===== src/rtl/serial_frame_encoder.sv =====
// Byte-to-serial framing stage: start(1), data MSB first, optional parity, stop(0).
// Define ENCODER_PARITY_EN to insert an even-parity bit before the stop bit.
module serial_frame_encoder #(
    parameter int BIT_CYCLES = 1
) (
    input  logic       clock,
    input  logic       reset,
    input  logic [7:0] parallelIn,
    input  logic       loadValid,
    output logic       loadReady,
    output logic       serialOut,
    output logic       busy,
    output logic       frameDone
);

    localparam int CW = $clog2(BIT_CYCLES + 1);
    localparam logic [CW-1:0] LAST = CW'(BIT_CYCLES - 1);

    typedef enum logic [2:0] {
        IDLE,
        START,
        DATA,
`ifdef ENCODER_PARITY_EN
        PARITY,
`endif
        STOP
    } state_t;

    state_t state, stateNext;
    logic [CW-1:0] cycleCount, cycleNext;
    logic [2:0] bitCount, bitNext;
    logic [7:0] shiftReg, shiftNext;
    logic serialNext, busyNext, doneNext, readyNext;
    logic accept, bitEnd;

`ifdef ENCODER_PARITY_EN
    logic parityBit, parityNext;
`endif

    assign accept = loadValid && loadReady;
    assign bitEnd = (cycleCount == LAST);

    always_ff @(posedge clock) begin
        if (reset) begin
            state      <= IDLE;
            cycleCount <= '0;
            bitCount   <= 3'd7;
            shiftReg   <= 8'h00;
            serialOut  <= 1'b0;
            busy       <= 1'b0;
            frameDone  <= 1'b0;
            loadReady  <= 1'b0;
`ifdef ENCODER_PARITY_EN
            parityBit  <= 1'b0;
`endif
        end else begin
            state      <= stateNext;
            cycleCount <= cycleNext;
            bitCount   <= bitNext;
            shiftReg   <= shiftNext;
            serialOut  <= serialNext;
            busy       <= busyNext;
            frameDone  <= doneNext;
            loadReady  <= readyNext;
`ifdef ENCODER_PARITY_EN
            parityBit  <= parityNext;
`endif
        end
    end

    always_comb begin
        stateNext = state;
        cycleNext = cycleCount;
        bitNext   = bitCount;
        shiftNext = shiftReg;
`ifdef ENCODER_PARITY_EN
        parityNext = parityBit;
`endif
        if (state != IDLE) begin
            cycleNext = bitEnd ? '0 : cycleCount + 1'b1;
        end
        unique case (state)
            IDLE: begin
                if (accept) begin
                    stateNext = START;
                    cycleNext = '0;
                    shiftNext = parallelIn;
`ifdef ENCODER_PARITY_EN
                    parityNext = ^parallelIn;
`endif
                end
            end
            START: begin
                if (bitEnd) begin
                    stateNext = DATA;
                    bitNext   = 3'd7;
                end
            end
            DATA: begin
                if (bitEnd) begin
                    shiftNext = {shiftReg[6:0], 1'b0};
                    if (bitCount == 3'd0) begin
`ifdef ENCODER_PARITY_EN
                        stateNext = PARITY;
`else
                        stateNext = STOP;
`endif
                    end else begin
                        bitNext = bitCount - 3'd1;
                    end
                end
            end
`ifdef ENCODER_PARITY_EN
            PARITY: begin
                if (bitEnd) stateNext = STOP;
            end
`endif
            STOP: begin
                if (bitEnd) stateNext = IDLE;
            end
            default: stateNext = IDLE;
        endcase
    end

    // Outputs are computed from the next state so they register in step with it.
    always_comb begin
        serialNext = 1'b0;
        unique case (stateNext)
            START:   serialNext = 1'b1;
            DATA:    serialNext = shiftNext[7];
`ifdef ENCODER_PARITY_EN
            PARITY:  serialNext = parityNext;
`endif
            default: serialNext = 1'b0;
        endcase
        busyNext  = (stateNext != IDLE);
        readyNext = (stateNext == IDLE);
        doneNext  = (stateNext == STOP) && (cycleNext == LAST);
    end

endmodule


===== config.mk =====
export PLATFORM = asap7
export DESIGN_NAME = serial_frame_encoder
export DESIGN_NICKNAME = d
export VERILOG_FILES = /design/src/rtl/serial_frame_encoder.sv
export SDC_FILE = /design/constraint.sdc
export NUM_CORES = 1
export LEC_CHECK = 0
export ABC_AREA = 1
export BUFFER_PORTS_ARGS = -buffer_cell BUFx2_ASAP7_75t_R
export CAP_MARGIN = 0
export CORE_ASPECT_RATIO = 0.9
export CORE_MARGIN = 3
export CORE_UTILIZATION = 45
export CORNER = WC
export CTS_CLUSTER_SIZE = 16
export DETAILED_ROUTE_END_ITERATION = 12
export MAX_ROUTING_LAYER = M5
export PLACE_DENSITY = 0.71
export SETUP_SLACK_MARGIN = 30.0
export SYNTH_ARGS = -nofsm -noshare
export SYNTH_HDL_FRONTEND = slang
export SYNTH_SLANG_ARGS = --single-unit

===== constraint.sdc =====
# times in ps, capacitances in fF
create_clock -name clock -period 435 [get_ports clock]
set_input_delay 21.75 -clock clock [delete_from_list [all_inputs] [get_ports clock]]
set_output_delay 21.75 -clock clock [all_outputs]
set_load 0.5 [all_outputs]

==> impl_results.md, run 1 <==
* Logic pwr share at 0.234
* WL final at 233 um
* Ys Warns at 1
* DRC at 0
* Max-cap violation count at 0
* PD cells at about 5000 mW/mm^2
* Worst R2R End: shiftReg[4]$_SDFFE_PP0P_
* I/O Buffers at 14
* # rows at 18
* Final ANT Viol Nets at 0
* Syn Area/Cell at 0.133 um^2
* Slew Viols, Final at 0
* GRT Overall Usage at 0.0302
* Post-Syn Instances at around 100
* Largest net degree at the start of global routing at 11
* Setup ws final at roughly 60 ps
* Min Clock Period, post-route at 374 ps
* Simple-gate area share of the yosys netlist at 0.326
* Worst Path Arrival at around 420 ps
* Xor/xnor share of the synthesized area at 0.0117
* Finished Layout Cells at 170
* Sw Share at 0.295
* Largest stage delay, worst path at between 100 and 150 ps
* TritonCTS clock tree: done
* Crit end category: flip-flop
* Adder-Cell Fraction of Synth Area at 0
* RSZ-0062 raised after global routing: no
* Fill cells at 152
* Max FO, Critical Path at 10
* Hold EP: cycleCount$_SDFF_PP0_
* Maximum root-to-sink buffer count at 2
* Critical path's slowest cell: DFFHQNx1
* Die H at roughly 11 um
* CP Launch Type: flip-flop
* Clock slew at the register clock pins of the worst setup and hold paths at between 40 and 50 ps
* Worst-Margin Slew at 111 ps
* Commonest non-fill, non-tap cells in the layout: 31 x BUFx2, 18 x DFFHQNx1, 15 x INVx1, 12 x NAND2x1, 8 x AOI21x1
* Final hold violations at 0
* Part of the power in the clock network at 0.251
* Residual overflow from global routing at 0
* Crit. Startpoint: state[0]$_SDFF_PP0_
* Yosys cell types at 23
* First-pass GRT wire length at 394 um
* R2r worst-path depth at 6
* Nets@finish at 146
* Post-placement cell count at 152
* CP Class: flip-flop to flip-flop
* Avg WL per Cell at 1.37 um
* Final TNS setup at 0 ps
* Final setup viols at 0
* Commonest non-fill, non-tap cell in the layout: BUFx2
* First DRT Iteration DRCs at 10
* Sequential power share at 0.514
* Num Clock Sinks at 18
* Setup bufs post-CTS at 0
* Fin crit share at 0.860
* Vias in the first global route at 911
* Die Footprint at 133 um^2
* Post-Syn Area at 13.7 um^2
* Slew margin rel. at 0.654
* H-tree levels at 1
* Placed wire-length estimate at 183 um
* RR Startpoint: state[0]$_SDFF_PP0_
* Min-delay src: loadValid
* WP data required at slightly below 500 ps
* Max Freq at 2670 MHz
* Die Wd at approximately 12 um
* Post-place setup slack at about 72 ps
* Via count at about 890
* Area of the core at 28.1 um^2
* Pleak at 203 nW
* Hold Path Class: input pin to flip-flop
* R2r setup slk at slightly above 60 ps
* Compound-Gate Fraction of Synth Area at 0.206
* Register bit total from synthesis at 18
* Cell-internal power at 0.0589 mW
* Routability cong. at 0.488
* Design Power at 0.0838 mW
* Starting Density at 0.488
* Share of layout cells above drive strength 1 at 0.410
* Net Sw Power at approximately 0.025 mW
* DRT Pass-1 Iters at 2
* Hold path depth at 4
* Area grow syn2layout at 24.4%
* Max IR drop VDD at 0.00328 V
* Post-DR vias/cell at between 5 and 6
* Main combinational cell family by area after synthesis: simple AND/OR/NAND/NOR gates
* Final Skew at 5.61 ps
* Number of buffers created by CTS at 3
* # diodes at 0
* Most used cell, CP: NOR2x2
* Seq/Total Area, Yosys at 0.383
* CP cell instances: NAND2x2, NOR2x2, NOR2x2, NAND2x1, AOI21x1, BUFx2
* IO Pins at 15
* Clock root buffer master: BUFx2
* Worst-Skew Late Latency at 67 ps
* Status: finished clean
* Post-synth net total at 114
-- worst max-delay path, delay by kind of cell (launching register included) --
| kind | cells | cell delay, ps |
|---|---|---|
| AND/OR/NAND/NOR | 4 | 176 |
| flip-flops | 1 | 128 |
| buffers and inverters | 1 | 32 |
| AO/OA/AOI/OAI | 1 | 19 |
-- through the flow --
stage	area, um^2	hold WS [ps]	util
after CTS	17.0	15.7	0.606
final	17.0	18.9	0.606
after global routing	17.0	18.6	0.606
after floorplan	13.7	31.3	-
after detailed placement	15.7	60.4	0.558
after global placement	15.7	59.9	0.558
-- synth_stat cells --
library cell,number,area (um^2)
OR3x1,1,0.0875
NAND2x2,3,0.437
NAND3x1,2,0.321
BUFx3,1,0.0875
AOI21x1,8,0.933
INVx1,15,0.656
AOI22x1,6,0.875
AND3x1,2,0.175
AO21x2,1,0.102
AND4x1,1,0.102
INVx3,2,0.146
NAND2x1,12,1.05
OAI21x1,4,0.467
NOR3x1,1,0.160
AND2x2,7,0.612
NOR2x1,4,0.350
NAND3x2,1,0.292
NOR2x2,5,0.729
AO21x1,5,0.437
AND2x4,1,0.146
XOR2x2,1,0.160
INVx2,2,0.117
DFFHQNx1,18,5.25
-- state kept, by name, indices dropped and copies added, names as in the netlist --
name,count
state,2
loadReady,1
serialOut,1
busy,1
shiftReg,8
bitCount,3
cycleCount,1
frameDone,1
-- repair_timing --
item / CTS / global route
gates resized for setup: 0 / 0
hold buffers: 14 / 0
endpoints found under the hold margin: 8 / 0
-- per-layer routing --
metal	part of all wire	wire length [um]	global-route usage
M2	0.37	87	0.0435
M3	0.43	100	0.0395
M4	0.094	22	0.0158
M5	0.10	24	0.0167
M6	0	0	-
M7	0	0	-
-- logic make-up (layout without fill, tap and decap cells) --
| kind of cell | Yosys count | in the layout |
|---|---|---|
| simple gates | 40 | 40 |
| compound gates | 24 | 24 |
| flops | 18 | 18 |
| xor+xnor | 1 | 1 |
| buf+inv | 20 | 51 |
-- cell type report --
type                       count  area [um^2]  area share
inverter                      19        0.919      0.0539
multi-input combinational     65         7.44       0.437
sequential                    18         5.25       0.308
clock buffer                   4        0.335      0.0197
tap                           36         1.05      0.0616
timing repair buffer          28         2.04       0.120
-- worst max path at each step --
stage	depth (start not counted)	slack (ps)	endpoint
2_1_floorplan	5	89	shiftReg[0]$_SDFFE_PP0P_
3_3_place_gp	5	78	shiftReg[0]$_SDFFE_PP0P_
3_5_place_dp	6	72	shiftReg[0]$_SDFFE_PP0P_
4_1_cts	7	60	shiftReg[5]$_SDFFE_PP0P_
5_1_grt	7	40	shiftReg[4]$_SDFFE_PP0P_
6_report	6	61	shiftReg[4]$_SDFFE_PP0P_
-- power groups by stage --
| stage | Combinational, mW | Clock [mW] | Sequential, mW |
|---|---|---|---|
| final | 0.0196 | 0.0210 | 0.0431 |
| after global routing | 0.0208 | 0.0222 | 0.0432 |
| after CTS | 0.0198 | 0.0211 | 0.0431 |
| after detailed placement | 0.0180 | 0 | 0.0448 |
| after global placement | 0.0179 | 0 | 0.0448 |
| after floorplan | 0.0148 | 0 | 0.0447 |
Power figures use the tool's default switching activity.
==> run 2: changes to the inputs <==
--- a/config.mk
+++ b/config.mk
@@ -9,7 +9,7 @@
 export BUFFER_PORTS_ARGS = -buffer_cell BUFx2_ASAP7_75t_R
 export CAP_MARGIN = 0
 export CORE_ASPECT_RATIO = 0.9
-export CORE_MARGIN = 3
+export CORE_MARGIN = 2
 export CORE_UTILIZATION = 45
 export CORNER = WC
 export CTS_CLUSTER_SIZE = 16
==> run 2 against run 1 <==
  * Worst hold slack better by 0.21 ps
  * Flip-flop and latch count unchanged
  * Die area down 32%
  * Cell count unchanged
  * Global-route usage up 1.2 points
  * Highest routed layer unchanged
  * Maximum frequency down 0.30%
==> impl_results.md, run 2 (synthesis gave the netlist of run 1 again) <==
* Hold Path Class: input pin to flip-flop
* TritonCTS clock tree: done
* Area of the core at ~28 um^2
* Largest stage delay, worst path at between 100 and 150 ps
* Post-place setup slack at 70.3 ps
* Min Clock Period, post-route at between 300 and 400 ps
* # hold bufs at CTS at 14
* CP Class: flip-flop to flip-flop
* Slew Viols, Final at 0
* # rows at 18
* Biggest register: shiftReg
* Max FO, Critical Path at 10
* Worst Path Arrival at 424 ps
* Crit. Startpoint: state[0]$_SDFF_PP0_
* Final hold violations at 0
* Die Wd at 9.81 um
* Worst-Margin Slew at 111 ps
* M2 WL at 89 um
* Crit path to: shiftReg[2]$_SDFFE_PP0P_
* Biggest regs: shiftReg x8, bitCount x3, state x2
* Vias in the first global route at 937
* Worst-Skew Late Latency at 67 ps
* H-tree levels at 1
* Starting Density at 0.492
* Final TNS setup at 0 ps
* Number of buffers created by CTS at 3
* Clock slew at the register clock pins of the worst setup and hold paths at 49 ps
* IO Pins at 15
* Max FFs per register at 8
* Status: finished clean
* PD cells at between 4000 and 5000 mW/mm^2
* Pleak at 203 nW
* Num Clock Sinks at 18
* Fin crit share at 0.862
* Setup ws final at between 50 and 60 ps
* Max-cap violation count at 0
* Clock root buffer master: BUFx2
* Post_cts resized at 0
* Slew margin rel. at 0.652
* DRT Pass-1 Iters at 2
* DRC at 0
* Placed wire-length estimate at approximately 170 um
* Final ANT Viol Nets at 0
* Avg WL per Cell at 1.28 um
* Max Freq at approximately 2700 MHz
* Commonest non-fill, non-tap cell in the layout: BUFx2
* Post-DR vias/cell at 5.15
* RSZ-0062 raised after global routing: no
* First-pass GRT wire length at 386 um
* WL final at 217 um
* Die H at 9.23 um
* Area grow syn2layout at 24.4%
* Share of layout cells above drive strength 1 at 0.410
* Residual overflow from global routing at 0
* GRT Overall Usage at 0.0420
* M3 WL post-DR at slightly above 100 um
* Routability cong. at 0.532
* Commonest non-fill, non-tap cells in the layout: 31 x BUFx2, 18 x DFFHQNx1, 15 x INVx1, 12 x NAND2x1, 8 x AOI21x1
* Crit end category: flip-flop
* Nets@finish at 146
* R2r worst-path depth at 6
* WP data required at 484 ps
* Max IR drop VDD at 0.00217 V
* Maximum root-to-sink buffer count at 2
* Critical path's slowest cell: DFFHQNx1
* R2r setup slk at 60 ps
* Worst R2R End: shiftReg[2]$_SDFFE_PP0P_
* RR Startpoint: state[0]$_SDFF_PP0_
* CP Launch Type: flip-flop
* Final setup viols at 0
* Largest net degree at the start of global routing at 11
* M4 WL at 19 um
* First DRT Iteration DRCs at 32
* Setup bufs post-CTS at 0
* # diodes at 0
* I/O Buffers at 14
* CP cell instances: NAND2x2, NOR2x2, NOR2x2, NAND2x1, AOI21x1, BUFx2
* Final Skew at 5.68 ps
* Most used cell, CP: NOR2x2
* Die Footprint at 90.6 um^2
* Via count at approximately 900
[run 2: cell counts in the layout (fill, tap and decap cells not counted)]
No cell type changed its count.
[run 2: how the worst min path moves through the flow]
stage                        from                       end  slack [ps]  depth (start not counted)
floorplan           parallelIn[1]  shiftReg[1]$_SDFFE_PP0P_          31                          2
global placement    parallelIn[5]  shiftReg[5]$_SDFFE_PP0P_          61                          3
detailed placement  parallelIn[2]  shiftReg[2]$_SDFFE_PP0P_          60                          3
CTS                         reset       state[1]$_SDFF_PP0_          18                          3
global route            loadValid     cycleCount$_SDFF_PP0_          15                          4
finish                  loadValid     cycleCount$_SDFF_PP0_          19                          4
[run 2: stage by stage]
step                      cell area, um^2  hold slack (ps)  power (mW)  cells  utilization
after floorplan                      13.7             31.3      0.0594    103            -
after global placement               15.7             61.3      0.0626    152        0.563
after detailed placement             15.7             60.3      0.0627    152        0.563
after CTS                            17.0             17.8      0.0838    170        0.612
after global routing                 17.0             14.7      0.0863    170        0.612
final                                17.0             19.1      0.0834    170        0.612
[run 2: report_power, final]
| group | total (mW) | internal (mW) | switching, mW |
|---|---|---|---|
| registers | 0.0431 | 0.0416 | 0.00141 |
| logic | 0.0196 | 0.00843 | 0.0111 |
| clock network | 0.0207 | 0.00880 | 0.0119 |
| total | 0.0834 | 0.0589 | 0.0244 |
[run 2: layout make-up]
type	count	area (um^2)
Clock buffer	4	0.335
Inverter	19	0.919
Tap cell	36	1.05
Timing Repair Buffer	28	2.04
Sequential cell	18	5.25
Fill cell	144	10.8
Multi-Input combinational cell	65	7.44
[run 2: critical path, delay by kind of cell, from the launching register on]
family                 cells  cell delay, ps
AND/OR/NAND/NOR            4             178
AO/OA/AOI/OAI              1              19
flip-flops                 1             127
buffers and inverters      1              30
[run 2: layer usage]
layer  global-route usage  part of all wire  vias to the layer above
M1                      -                 -                      388
M2                 0.0651              0.41                      454
M3                 0.0605              0.47                       27
M4                 0.0199             0.088                        7
M5                 0.0126             0.028                        0
M6                      -                 0                        0
M7                      -                 0                        -
==> run 3: changes to the inputs <==
--- a/config.mk
+++ b/config.mk
@@ -9,7 +9,7 @@
 export BUFFER_PORTS_ARGS = -buffer_cell BUFx2_ASAP7_75t_R
 export CAP_MARGIN = 0
 export CORE_ASPECT_RATIO = 0.9
-export CORE_MARGIN = 2
+export CORE_MARGIN = 1.5
 export CORE_UTILIZATION = 45
 export CORNER = WC
 export CTS_CLUSTER_SIZE = 16
==> run 3 against run 2 <==
  * Sequential share of layout area rose by 0.21 points
  * Power fell by 5.1%
  * Cell count fell by 0.59%
  * Cell area fell by 0.68%
  * Non-clock buffer count did not move
  * Clock skew fell by 0.64 ps
  * Worst hold slack improved by 2.6 ps
  * Count of clock-buffer cells in the layout fell by 1
  * Highest routed layer unchanged
  * Maximum frequency rose by 1.7%
  * Combinational power barely moved
  * Largest cell class unchanged
  * Wire length fell by 7.4%
==> impl_results.md, run 3 (synthesis gave the netlist of run 1 again) <==
* Pleak at 201 nW
* Vias in the first global route at between 800 and 900
* PD cells at 4680 mW/mm^2
* Setup bufs post-CTS at 0
* Die Footprint at 72.6 um^2
* First DRT Iteration DRCs at 18
* Finished Layout Cells at 169
* Most used cell, CP: NOR2x2
* Num Clock Sinks at 18
* Fin crit share at 0.848
* TritonCTS clock tree: done
* First-pass GRT wire length at roughly 350 um
* Largest stage delay, worst path at 126 ps
* Final instance area at 16.9 um^2
* Largest net degree at the start of global routing at 11
* I/O Buffers at 14
* DRC at 0
* Biggest regs: shiftReg x8, bitCount x3, state x2
* Area after DPL at 15.7 um^2
* RSZ-0062 raised after global routing: no
* Max FFs per register at 8
* Share of layout cells above drive strength 1 at 0.406
* Post-DR vias/cell at roughly 5.3
* Final TNS setup at 0 ps
* Fin util at 0.602
* Avg WL per Cell at approximately 1.2 um
* Delay-heaviest family, CP: simple AND/OR/NAND/NOR gates
* WP buf/inv at 1
* CP Class: flip-flop to flip-flop
* Clock root buffer master: BUFx2
* Commonest non-fill, non-tap cell in the layout: BUFx2
* Slew Viols, Final at 0
* Area grow syn2layout at 23.5%
* Biggest register: shiftReg
* WL final at roughly 200 um
* Min Clock Period, post-route at 369 ps
* Commonest non-fill, non-tap cells in the layout: 31 x BUFx2, 18 x DFFHQNx1, 15 x INVx1, 12 x NAND2x1, 8 x AOI21x1
* Worst-Margin Slew at 111 ps
* Crit end category: flip-flop
* Max IR drop VDD at approximately 0.0026 V
* Residual overflow from global routing at 0
* M2 WL at ~90 um
* # rows at 18
* CP cell instances: NAND2x2, NOR2x2, NOR2x2, NAND2x1, AOI21x1, BUFx2
* WP data required at 482 ps
* Post-placement cell count at 152
* Nets@finish at 146
* Worst-Skew Late Latency at 65 ps
* Clock slew at the register clock pins of the worst setup and hold paths at 44 ps
* Worst Path Arrival at just over 400 ps
* Final hold violations at 0
* Max Freq at 2710 MHz
* Post_cts resized at 0
* CP Launch Type: flip-flop
* IO Pins at 15
* DRT Pass-1 Iters at 2
* Via count at 889
* Final setup viols at 0
* Number of buffers created by CTS at 3
* Max-cap violation count at 0
* Die Wd at 8.81 um
* H-tree levels at 1
* Area of the core at 28.1 um^2
* Die H at 8.23 um
* M3 WL post-DR at approximately 90 um
* Critical path's slowest cell: DFFHQNx1
* Max FO, Critical Path at 10
* Placed wire-length estimate at 160 um
* Starting Density at 0.488
* Hold Path Class: input pin to flip-flop
* # diodes at 0
* Status: finished clean
* Slew margin rel. at 0.655
* Final Skew at 5.05 ps
* Maximum root-to-sink buffer count at 2
* Fin Hold WS at around 22 ps
* GRT Overall Usage at 0.0490
* Routability cong. at 0.510
* M4 WL at 10 um
* Final ANT Viol Nets at 0
-- run 3: stage by stage --
step           power, mW  worst slack (ps)
6_report          0.0792              66.3
5_1_grt           0.0818              48.6
4_1_cts           0.0799              64.8
3_5_place_dp      0.0627              72.8
3_3_place_gp      0.0625              77.3
2_1_floorplan     0.0594              89.0
-- run 3: final timing paths --
path / from / endpoint / slack, ps / cells past startpoint
worst max-delay path: state[0]$_SDFF_PP0_ / shiftReg[2]$_SDFFE_PP0P_ / 66 / 6
worst max register to register: state[0]$_SDFF_PP0_ / shiftReg[2]$_SDFFE_PP0P_ / 66 / 6
worst min-delay path: reset / state[1]$_SDFF_PP0_ / 22 / 3
worst min register to register: bitCount[2]$_SDFFE_PP1P_ / bitCount[2]$_SDFFE_PP1P_ / 101 / 2
-- run 3: tightest hold or removal path: stages --
cell	delay [ps]
BUFx2	19
BUFx2	42
NOR2x1	28
-- run 3: timing repair --
action	CTS	global route
hold buffers	14	0
hold endpoints to repair	8	0
endpoints found under the setup margin	0	0
-- run 3: area by class of cell --
cell class              count  area [um^2]
multi-input cells          65         7.44
repair buffers             28         2.04
clock buffers               3        0.219
fillers                   152         11.2
inverters                  19        0.919
flip-flops and latches     18         5.25
well taps                  36         1.05
-- run 3: power by group --
group | switching, mW | internal, mW
sequential | 0.00141 | 0.0417
combinational | 0.0110 | 0.00843
clock | 0.0109 | 0.00558
-- run 3: per-layer routing --
| metal | track usage | up-vias | share of wire |
|---|---|---|---|
| M1 | - | 387 | - |
| M2 | 0.0846 | 457 | 0.44 |
| M3 | 0.0666 | 32 | 0.45 |
| M4 | 0.0136 | 13 | 0.050 |
| M5 | 0.0204 | 0 | 0.060 |
| M6 | - | 0 | 0 |
| M7 | - | - | 0 |
